==> config.mk <==
export PLATFORM = asap7
export DESIGN_NAME = sync_fsm
export DESIGN_NICKNAME = d
export VERILOG_FILES = /design/src/rtl/sync_pkg.sv /design/src/rtl/sync_2ff.sv /design/src/rtl/sync_fsm.sv
export SDC_FILE = /design/constraint.sdc
export NUM_CORES = 1
export LEC_CHECK = 0
export BUFFER_PORTS_ARGS = -buffer_cell BUFx2_ASAP7_75t_R
export CAP_MARGIN = 25
export CORE_MARGIN = 0.5
export CORE_UTILIZATION = 53
export CORNER = WC
export DETAILED_ROUTE_END_ITERATION = 6
export PLACE_DENSITY_LB_ADDON = 0.3
export SLEW_MARGIN = 20
export SYNTH_ARGS = -nofsm -noshare
export SYNTH_HDL_FRONTEND = slang
export SYNTH_SLANG_ARGS = --single-unit
==> constraint.sdc <==
# times in ps, capacitances in fF
create_clock -name clock -period 555 [get_ports clock]
set_clock_uncertainty 10 [all_clocks]
set_input_delay 111 -clock clock [delete_from_list [all_inputs] [get_ports clock]]
set_output_delay 111 -clock clock [all_outputs]
set_load 1 [all_outputs]
==> src/rtl/sync_pkg.sv <==
// sync_pkg: state codes and widths shared by the acquisition sequencer, the
// self-test pattern generator and the state display/readout path.
package sync_pkg;
  localparam int STATE_W     = 8;
  localparam int STATE_COUNT = 9;
  typedef enum logic [STATE_W-1:0] {
    IDLE              = 8'd0,
    FG_WAIT_OPTO      = 8'd1,
    FG_WAIT_OPEN      = 8'd2,
    WAIT_PHASE_FRONT  = 8'd3,
    WAIT_PHASE_DELAY  = 8'd4,
    TRIGGER_PROLONG   = 8'd5,
    DETECTOR_BUSY     = 8'd6,
    DETECTOR_WAIT     = 8'd7,
    DETECTOR_FINISHED = 8'd8
  } sync_state_t;
endpackage

==> src/rtl/sync_2ff.sv <==
// sync_2ff: W-bit two-flop synchronizer, async active-low reset.
// Ports: clock, reset_n, d (async inputs), q (synchronized outputs).
module sync_2ff #(
  parameter int W = 1
) (
  input  logic         clock,
  input  logic         reset_n,
  input  logic [W-1:0] d,
  output logic [W-1:0] q
);
  logic [W-1:0] meta;
  always_ff @(posedge clock or negedge reset_n)
    if (!reset_n) begin
      meta <= '0;
      q    <= '0;
    end else begin
      meta <= d;
      q    <= meta;
    end
endmodule

==> src/rtl/sync_fsm.sv <==
// sync_fsm: acquisition sequencer (arm, frame grabber, phase front + delay, trigger, detector handshake).
// Ports: clock, reset_n (async low); start, abort (sync); opto, fg_open, phase, det_busy (async);
//        trigger, done, timeout (registered pulses/levels); state_out (8-bit state code).
// Build option: define SYNC_FSM_TIMEOUT_EN to compile in the wait-state timeout.
module sync_fsm
  import sync_pkg::*;
#(
  parameter int CNT_W        = 24,
  parameter int PHASE_DELAY  = 1000,
  parameter int TRIGGER_LEN  = 500,
  parameter int WAIT_TIMEOUT = 1000000
) (
  input  logic               clock,
  input  logic               reset_n,
  input  logic               start,
  input  logic               abort,
  input  logic               opto,
  input  logic               fg_open,
  input  logic               phase,
  input  logic               det_busy,
  output logic               trigger,
  output logic               done,
  output logic               timeout,
  output logic [STATE_W-1:0] state_out
);
`ifdef SYNC_FSM_TIMEOUT_EN
  localparam bit TO_EN = 1'b1;
`else
  localparam bit TO_EN = 1'b0;
`endif
  localparam logic [CNT_W-1:0] PD_LAST = CNT_W'(PHASE_DELAY - 1);
  localparam logic [CNT_W-1:0] TL_LAST = CNT_W'(TRIGGER_LEN - 1);
  localparam logic [CNT_W-1:0] TO_LAST = CNT_W'(WAIT_TIMEOUT - 1);
  sync_state_t state, state_next, tgt;
  logic [CNT_W-1:0] cnt;
  logic opto_s, fg_open_s, phase_s, det_busy_s, phase_q;
  logic go, wait_st, to_hit, front;
  sync_2ff #(.W(4)) u_sync (
    .clock  (clock),
    .reset_n(reset_n),
    .d      ({det_busy, phase, fg_open, opto}),
    .q      ({det_busy_s, phase_s, fg_open_s, opto_s})
  );
  // A front needs phase_s low on the previous cycle, so a level already high
  // on entry to WAIT_PHASE_FRONT is never taken as a front.
  assign front = phase_s & ~phase_q;
  always_comb begin
    go  = 1'b1;
    tgt = IDLE;
    unique case (state)
      IDLE:             begin go = start;          tgt = FG_WAIT_OPTO;      end
      FG_WAIT_OPTO:     begin go = opto_s;         tgt = FG_WAIT_OPEN;      end
      FG_WAIT_OPEN:     begin go = fg_open_s;      tgt = WAIT_PHASE_FRONT;  end
      WAIT_PHASE_FRONT: begin go = front;          tgt = WAIT_PHASE_DELAY;  end
      WAIT_PHASE_DELAY: begin go = cnt == PD_LAST; tgt = TRIGGER_PROLONG;   end
      TRIGGER_PROLONG:  begin go = cnt == TL_LAST; tgt = DETECTOR_BUSY;     end
      DETECTOR_BUSY:    begin go = det_busy_s;     tgt = DETECTOR_WAIT;     end
      DETECTOR_WAIT:    begin go = ~det_busy_s;    tgt = DETECTOR_FINISHED; end
      default:          begin go = 1'b1;           tgt = IDLE;              end
    endcase
    wait_st    = state inside {FG_WAIT_OPTO, FG_WAIT_OPEN, WAIT_PHASE_FRONT, DETECTOR_BUSY, DETECTOR_WAIT};
    // Exit condition beats timeout; abort suppresses the timeout pulse.
    to_hit     = TO_EN && wait_st && !go && !abort && cnt == TO_LAST;
    state_next = (abort || to_hit) ? IDLE : go ? tgt : state;
  end
  always_ff @(posedge clock or negedge reset_n)
    if (!reset_n) begin
      state   <= IDLE;
      cnt     <= '0;
      phase_q <= 1'b0;
      trigger <= 1'b0;
      done    <= 1'b0;
      timeout <= 1'b0;
    end else begin
      state   <= state_next;
      cnt     <= (state_next != state) ? '0 : cnt + {{(CNT_W-1){1'b0}}, ~&cnt};
      phase_q <= phase_s;
      trigger <= state_next == TRIGGER_PROLONG;
      done    <= state_next == DETECTOR_FINISHED;
      timeout <= to_hit;
    end
  assign state_out = state;
endmodule

; After elaboration in Yosys (flattened, before gate mapping)
; Cells that the tools add are included.
[word_totals]
ff_bits = 43
out_inout_bits = 11
in_bits = 8
word_cells = 31
[op_classes]
n_mux = 5
bitwise_logic = 3
n_reduce_logical = 3
addsub = 1
eq_ne = 12
[ops]
columns = operator, count
row1 = $eq A8 B3 Y1 const B, 5
row2 = $pmux W4 S8, 1
row3 = $add A24 B1 Y24, 1
row4 = $eq A24 B10 Y1 const B, 1
row5 = $eq A24 B9 Y1 const B, 1
row6 = $mux W24, 1
row7 = $reduce_and A24 Y1, 1
row8 = $eq A8 B2 Y1 const B, 2
row9 = $mux W8, 2
row10 = $eq A8 B1 Y1 const B, 1
row11 = $eq A8 B4 Y1 const B, 1
row12 = $logic_not A8 Y1, 1
row13 = $ne A8 B8 Y1, 1
row14 = $pmux W1 S8, 1
row15 = $not A1 Y1, 2
row16 = $and A1 B1 Y1, 1
row17 = $logic_not A1 Y1, 1

; Depth between registers and ports, before layout
; Gate-level depths: netlist of the first run.
[logic_depth]
word_depth = 7
mapped_depth = 8
ltp_nobuf = 6

; Hierarchy
; A second synthesis of the first run with hierarchy kept.
[unflattened]
cells_unflattened = 191
area_unflattened_um2 = 29.102
[modules_own_cells]
columns = mod, seq_area_each_um2, area_each_um2, cells_per_inst, n_inst
row1 = sync_fsm, 11.372, 25.442, 174, 1
row2 = sync_2ff, 3.033, 3.660, 17, 1

; Worst setup path before layout of the first run
; Ideal clock, no wire load.
[synth_path]
path_kind = register to register
from = reg cnt[4]
to = reg cnt[22]
setup_ps = 35.5
required_time_ps = 509.5
t_arrival_ps = 468.9
n_path_buf = 0
setup_slack_ps = 40.6
synth_period_minus_slack_ps = 514.4
path_stages_with_launch = 7
cell_sequence = DFFASRHQNx1 OR4x1 OR3x1 AO21x2 OR5x1 XOR2x2 AND3x1
[synth_via]
elab_chain_cells = 6
word_cells_on_any_way = 10
classes_between = add/sub: 1 / eq/ne: 3 / mux: 4 / reduce/logical: 2
[synth_lines]
columns = item, line_no
row1 = start: declaration, sync_fsm.sv:35  ; logic [CNT_W-1:0] cnt;
row2 = start signal: assignment, sync_fsm.sv:76  ; cnt <= (state_next != state) ? '0 : cnt + {{(CNT_W-1){1'b0}}, ~&cnt};
row3 = branches (longest 5 deep; another with $add A24 B1 Y24), -
row4 = $mux W24 (*), sync_fsm.sv:76
; Mark *: on every way between the ends.

; Final worst setup path of the first run
[layout_path]
from = reg cnt[6]
to = reg cnt[20]
; The elaborated chain is that of the path after synthesis.

==> results.ini, run 1 <==
[run_status]
status = finished clean

[synth]
synth-simple-area-share_pct = 28.7
netlist_instances = 197
ys_seq_area_share_pct = 47.8
synth_seq_cells = 38
synth-main-ff-cell = DFFASRHQNx1
avgSynthCellArea_um2 = 0.153
synth_fa_ha_area_share_pct = 0
yosysUniqueCellTypes = 35
syn_area_um2 = 30.2
ys_warn_count = 1
async_flop_share_pct = 100
synth_compound_area_share_pct = 10.6
synth-xor-area-share_pct = 5.32
synth_comb_area_leader = simple AND/OR/NAND/NOR gates

[global_route]
grt.overflow.total = 0
grt_pass1_wl_um = 817
grt_pass1_vias = 1932
grt_start_max_net_pins = 32
grt_use_total_pct = 9.14

[finish]
nFillCells = 289
design_area_um2 = 34.8
drive_above_1_share_pct = 28.6
mostFrequentLayoutCells = DFFASRHQNx1, TIEHIx1, BUFx2
syn2layout_area_growth_pct = 15.5
antenna_cells = 0
final_nets = 266

[timing]
rsz0062_at_grt = false
final.setup.tns_ps = 0
hold_ws_ps = 10.2
fin_crit_sh_pct = 96.4
clock.fmax_ghz = 1.87
slew_viol_final = 0
finalHoldViolCount = 0
setup_viol = 0
worst_pin_slew_ps = 200
final.min_clock_period_ps = 535
slew_headroom_pct = 37.6

[worst_setup_path]
r2r_cells = 7
arrival_ps = 577
critPathKind = reg2reg
startpoint_type = register
cp_cell_sequence = OR4x1 > OR3x1 > AO21x2 > BUFx2 > OR3x1 > XOR2x2 > AND3x1
critPathSlowestCell = DFFASRHQNx1
r2r_start = cnt[6]$_DFF_PN0_
r2r_slack_ps = 20
r2r_end = cnt[20]$_DFF_PN0_
cp_max_fo = 10
slowest_delay_ps = 122
worst_setup_path_end_kind = register
worstPathRequired_ps = 597
worst_path_most_repeated_cell = OR3x1

[place]
place_area_um2 = 34.2
port_buffers = 13
place_congestion = 0.559
post-dp-hpwl_um = 345

[power]
p_leak_uw = 0.333
ir_worst_vdd_v = 0.00106
powerDensity_nw_per_um2 = 3630

[drt]
routedWlPerCell_um = 1.52
vias = 2006
drc = 0
ant_nets = 0
firstDrtPassIters = 4
wl_um = 476
drtIter0Drc = 32
viasPerCell = 6.41

[cts]
post-cts-setup-buffer-count = 0
clkTransAtPathRegs_ps = 58
htreeDepth = 2
clk_latency_ps = 81
cts_resized = 0
cts_tree = done
cts_root_buffer = BUFx2
cts_buffers = 5
clkSinkCount = 38
cts_buffer_depth = 2
cts_hold_buffers = 0

[floorplan]
io_pins = 19
initial_core_util_pct = 55.5
die_w_um = 8.54
dieArea_um2 = 73.0
floorplan.rows = 27
fp.dieH_um = 8.54
core_area_um2 = 54.3

[min_path]
hp-start = opto
hold_class = in2reg
min_path_cells = 1
holdPathEnd = u_sync.meta[0]$_DFF_PN0_

[job]
drv_cap = 0

[per-layer routing]
metal  track usage, %  up-vias  wire [µm]
M7                  0        -          0
M6                  0        0          0
M5               2.41        0         11
M4               2.49       16         33
M3               18.7      104        246
M2               21.0     1117        185
M1                  -      769          -
[final cells by class]
class | instances | area, µm² | area share [%]
sequential | 38 | 14.4 | 41.3
multi-input combinational | 123 | 13.5 | 38.7
timing repair buffer | 28 | 2.04 | 5.86
tie | 43 | 1.88 | 5.40
tap | 54 | 1.57 | 4.52
inverter | 19 | 0.860 | 2.47
clock buffer | 5 | 0.365 | 1.05
clock inverter | 3 | 0.248 | 0.711
[logic make-up (layout without fill, tap and decap cells)]
| family | after synthesis | after routing |
|---|---|---|
| buf+inv | 34 | 55 |
| flops | 38 | 38 |
| xor+xnor | 10 | 10 |
| compound gates | 23 | 23 |
| simple gates | 90 | 90 |
| other cells | 2 | 43 |
[how the worst max path moves through the flow]
stage	start	to	slack, ps	depth (start not counted)
2_1_floorplan	cnt[4]$_DFF_PN0_	cnt[22]$_DFF_PN0_	41	6
3_3_place_gp	cnt[6]$_DFF_PN0_	cnt[20]$_DFF_PN0_	34	7
3_5_place_dp	cnt[6]$_DFF_PN0_	cnt[20]$_DFF_PN0_	31	7
4_1_cts	cnt[6]$_DFF_PN0_	cnt[20]$_DFF_PN0_	20	7
5_1_grt	state_out[0]$_DFF_PN0_	cnt[18]$_DFF_PN0_	8	6
6_report	cnt[6]$_DFF_PN0_	cnt[20]$_DFF_PN0_	20	7
[synth_stat cells, types with 2 or more instances]
| master | n | area [µm²] |
|---|---|---|
| NAND2x1 | 7 | 0.612 |
| AND5x1 | 3 | 0.350 |
| OR3x1 | 14 | 1.22 |
| OAI21x1 | 6 | 0.700 |
| NOR3x1 | 2 | 0.321 |
| AND4x2 | 4 | 0.467 |
| AND4x1 | 12 | 1.22 |
| BUFx6f | 2 | 0.292 |
| DFFASRHQNx1 | 38 | 14.4 |
| XOR2x2 | 8 | 1.28 |
| NOR2x1 | 6 | 0.525 |
| AND3x1 | 25 | 2.19 |
| INVx1 | 18 | 0.787 |
| AO31x2 | 3 | 0.700 |
| AND2x2 | 2 | 0.175 |
| OR4x2 | 2 | 0.233 |
| BUFx2 | 9 | 0.656 |
| OA31x2 | 3 | 0.656 |
| BUFx3 | 2 | 0.175 |
| OR5x1 | 2 | 0.233 |
| OR2x2 | 4 | 0.350 |
| OA21x2 | 6 | 0.612 |
| OR4x1 | 6 | 0.612 |
| XNOR2x2 | 2 | 0.321 |
[per-stage QoR]
stage | util, % | power, µW | std cells | setup slack (ps)
after global placement | 63.0 | 95.1 | 305 | 33.5
final | 64.1 | 126 | 313 | 19.7
after floorplan | - | 89.5 | 238 | 40.6
after global routing | 64.1 | 131 | 313 | 7.77
after CTS | 64.1 | 127 | 313 | 19.7
after detailed placement | 63.0 | 95.5 | 305 | 30.7
[power by group]
part           leakage [µW]  total [µW]  switching (µW)  internal [µW]
sequential           0.0759        51.1            4.33           46.7
combinational         0.248        43.5            23.9           19.4
clock               0.00860        31.7            22.2           9.53
[sequential cells by signal, summed over array words and instances, names as in the netlist]
name,count
phase_q,1
trigger,1
u_sync.q,4
cnt,24
done,1
state_out,3
u_sync.meta,4
[critical path, delay by kind of cell (launching register included)]
kind                   cells  cell delay (ps)
AO/OA/AOI/OAI              1               61
buffers and inverters      1               50
XOR/XNOR                   1               54
flip-flops                 1              122
AND/OR/NAND/NOR            4              210
Power figures use the tool's default switching activity.
==> run 2, diff against run 1 <==
--- a/config.mk
+++ b/config.mk
@@ -9,3 +9,3 @@
 export CAP_MARGIN = 25
-export CORE_MARGIN = 0.5
+export CORE_MARGIN = 1.2
 export CORE_UTILIZATION = 53
@@ -13,2 +13,3 @@
 export DETAILED_ROUTE_END_ITERATION = 6
+export MAX_ROUTING_LAYER = M5
 export PLACE_DENSITY_LB_ADDON = 0.3
==> constraint.sdc (replaced) <==
# times in ps, capacitances in fF
create_clock -name clock -period 555 [get_ports clock]
set_clock_uncertainty 10 [all_clocks]
set_input_delay 166.5 -clock clock [delete_from_list [all_inputs] [get_ports clock]]
set_output_delay 166.5 -clock clock [all_outputs]
set_load 1 [all_outputs]
==> results.ini, run 2 (synthesis results as in run 1) <==
[worst_setup_path]
worst_setup_path_end_kind = register
cp_max_fo = 24
arrival_ps = 575
worstPathRequired_ps = 596
startpoint_type = register
critPathKind = reg2reg

[cts]
cts_hold_buffers = 0
cts_root_buffer = BUFx2
clkSinkCount = 38
cts_buffers = 5
cts_resized = 0
htreeDepth = 2
cts_buffer_depth = 2
cts_tree = done
clk_latency_ps = 78
clkTransAtPathRegs_ps = 53
post-cts-setup-buffer-count = 0

[job]
drv_cap = 0

[timing]
slew_headroom_pct = 47.6
worst_pin_slew_ps = 168
slew_viol_final = 0
rsz0062_at_grt = false
final.setup.tns_ps = 0
finalHoldViolCount = 0
hold_ws_ps = 51.3
fin_crit_sh_pct = 96.4
setup_viol = 0
final.min_clock_period_ps = 535
clock.fmax_ghz = 1.87

[drt]
routedWlPerCell_um = 1.54
ant_nets = 0
drtIter0Drc = 15
viasPerCell = 6.33
drc = 0
firstDrtPassIters = 2
vias = 1982
wl_um = 483

[floorplan]
dieArea_um2 = 98.9
fp.dieH_um = 9.94
initial_core_util_pct = 55.5
io_pins = 19
die_w_um = 9.94
core_area_um2 = 54.3
floorplan.rows = 27

[power]
seqPwrFrac_pct = 38.1
p_leak_uw = 0.339
powerDensity_nw_per_um2 = 3840
internal-power_uw = 85.8
clock_power_share_pct = 29.9
ir_worst_vdd_v = 0.00115
switching_share_pct = 36.1
pwr-share-comb_pct = 32.0
p_sw_uw = 48.6

[finish]
top_regs = cnt x24, u_sync.meta x4, u_sync.q x4
antenna_cells = 0
largest_reg_flops = 24
drive_above_1_share_pct = 28.6
nFillCells = 291
final_nets = 266
mostFrequentLayoutCells = DFFASRHQNx1, TIEHIx1, BUFx2
regMostFlops = cnt
syn2layout_area_growth_pct = 16.3

[place]
post-dp-hpwl_um = 355
port_buffers = 13
place_congestion = 0.608

[global_route]
grt_pass1_wl_um = 838
grt_use_total_pct = 8.38
grt_pass1_vias = 1861
grt_start_max_net_pins = 30
grt.overflow.total = 0

[min_path]
hold_class = reg2reg

[run_status]
status = finished clean

==> run 2: cell type report <==
| class | instances | area [µm²] | share of cell area (%) |
|---|---|---|---|
| repair buffers | 28 | 2.06 | 5.86 |
| tie cells | 43 | 1.88 | 5.36 |
| clock inverters | 1 | 0.0729 | 0.208 |
| inverters | 19 | 0.860 | 2.45 |
| multi-input cells | 123 | 13.5 | 38.4 |
| flip-flops and latches | 38 | 14.4 | 41.0 |
| clock buffers | 7 | 0.773 | 2.20 |
| well taps | 54 | 1.57 | 4.49 |
==> run 2: power groups by stage <==
stage	Clock, µW	Combinational [µW]	Sequential (µW)
floorplan	0	37.8	51.7
global placement	0	42.6	52.5
detailed placement	0	42.8	52.6
CTS	41.1	43.0	51.2
global route	42.6	45.6	51.6
finish	40.3	43.1	51.3
==> run 2: worst paths after layout <==
kind	cells after the start	from	slack, ps	end
worst min register to register	1	u_sync.meta[3]$_DFF_PN0_	51	u_sync.q[3]$_DFF_PN0_
max in group asynchronous	2	reset_n	320	cnt[13]$_DFF_PN0_
worst max register to register	6	state_out[0]$_DFF_PN0_	20	cnt[9]$_DFF_PN0_
min in group asynchronous	1	reset_n	90	phase_q$_DFF_PN0_
worst min-delay path	1	u_sync.meta[3]$_DFF_PN0_	51	u_sync.q[3]$_DFF_PN0_
worst max-delay path	6	state_out[0]$_DFF_PN0_	20	cnt[9]$_DFF_PN0_
==> run 2: through the flow <==
stage / utilization (%) / cells / area, µm² / total power (µW) / worst slack, ps
floorplan: - / 238 / 32.0 / 89.5 / 40.6
global placement: 63.0 / 305 / 34.2 / 95.1 / 29.7
detailed placement: 63.0 / 305 / 34.2 / 95.4 / 28.6
CTS: 64.6 / 313 / 35.1 / 135 / 24.8
global route: 64.6 / 313 / 35.1 / 140 / 2.69
finish: 64.6 / 313 / 35.1 / 135 / 20.1
==> run 2: routing by layer <==
metal,GRT usage [%],wire length [µm],up-vias
M7,-,0,-
M6,-,0,0
M5,2.05,14,0
M4,1.93,34,16
M3,12.8,250,88
M2,14.7,184,1109
M1,-,-,769
==> run 2: critical path: stages (launching register included) <==
cell	delay (ps)
DFFASRHQNx1	142
NOR2x1	50
AO32x1	59
OA31x2	41
NOR2x1	37
AO31x2	90
AND4x2	72
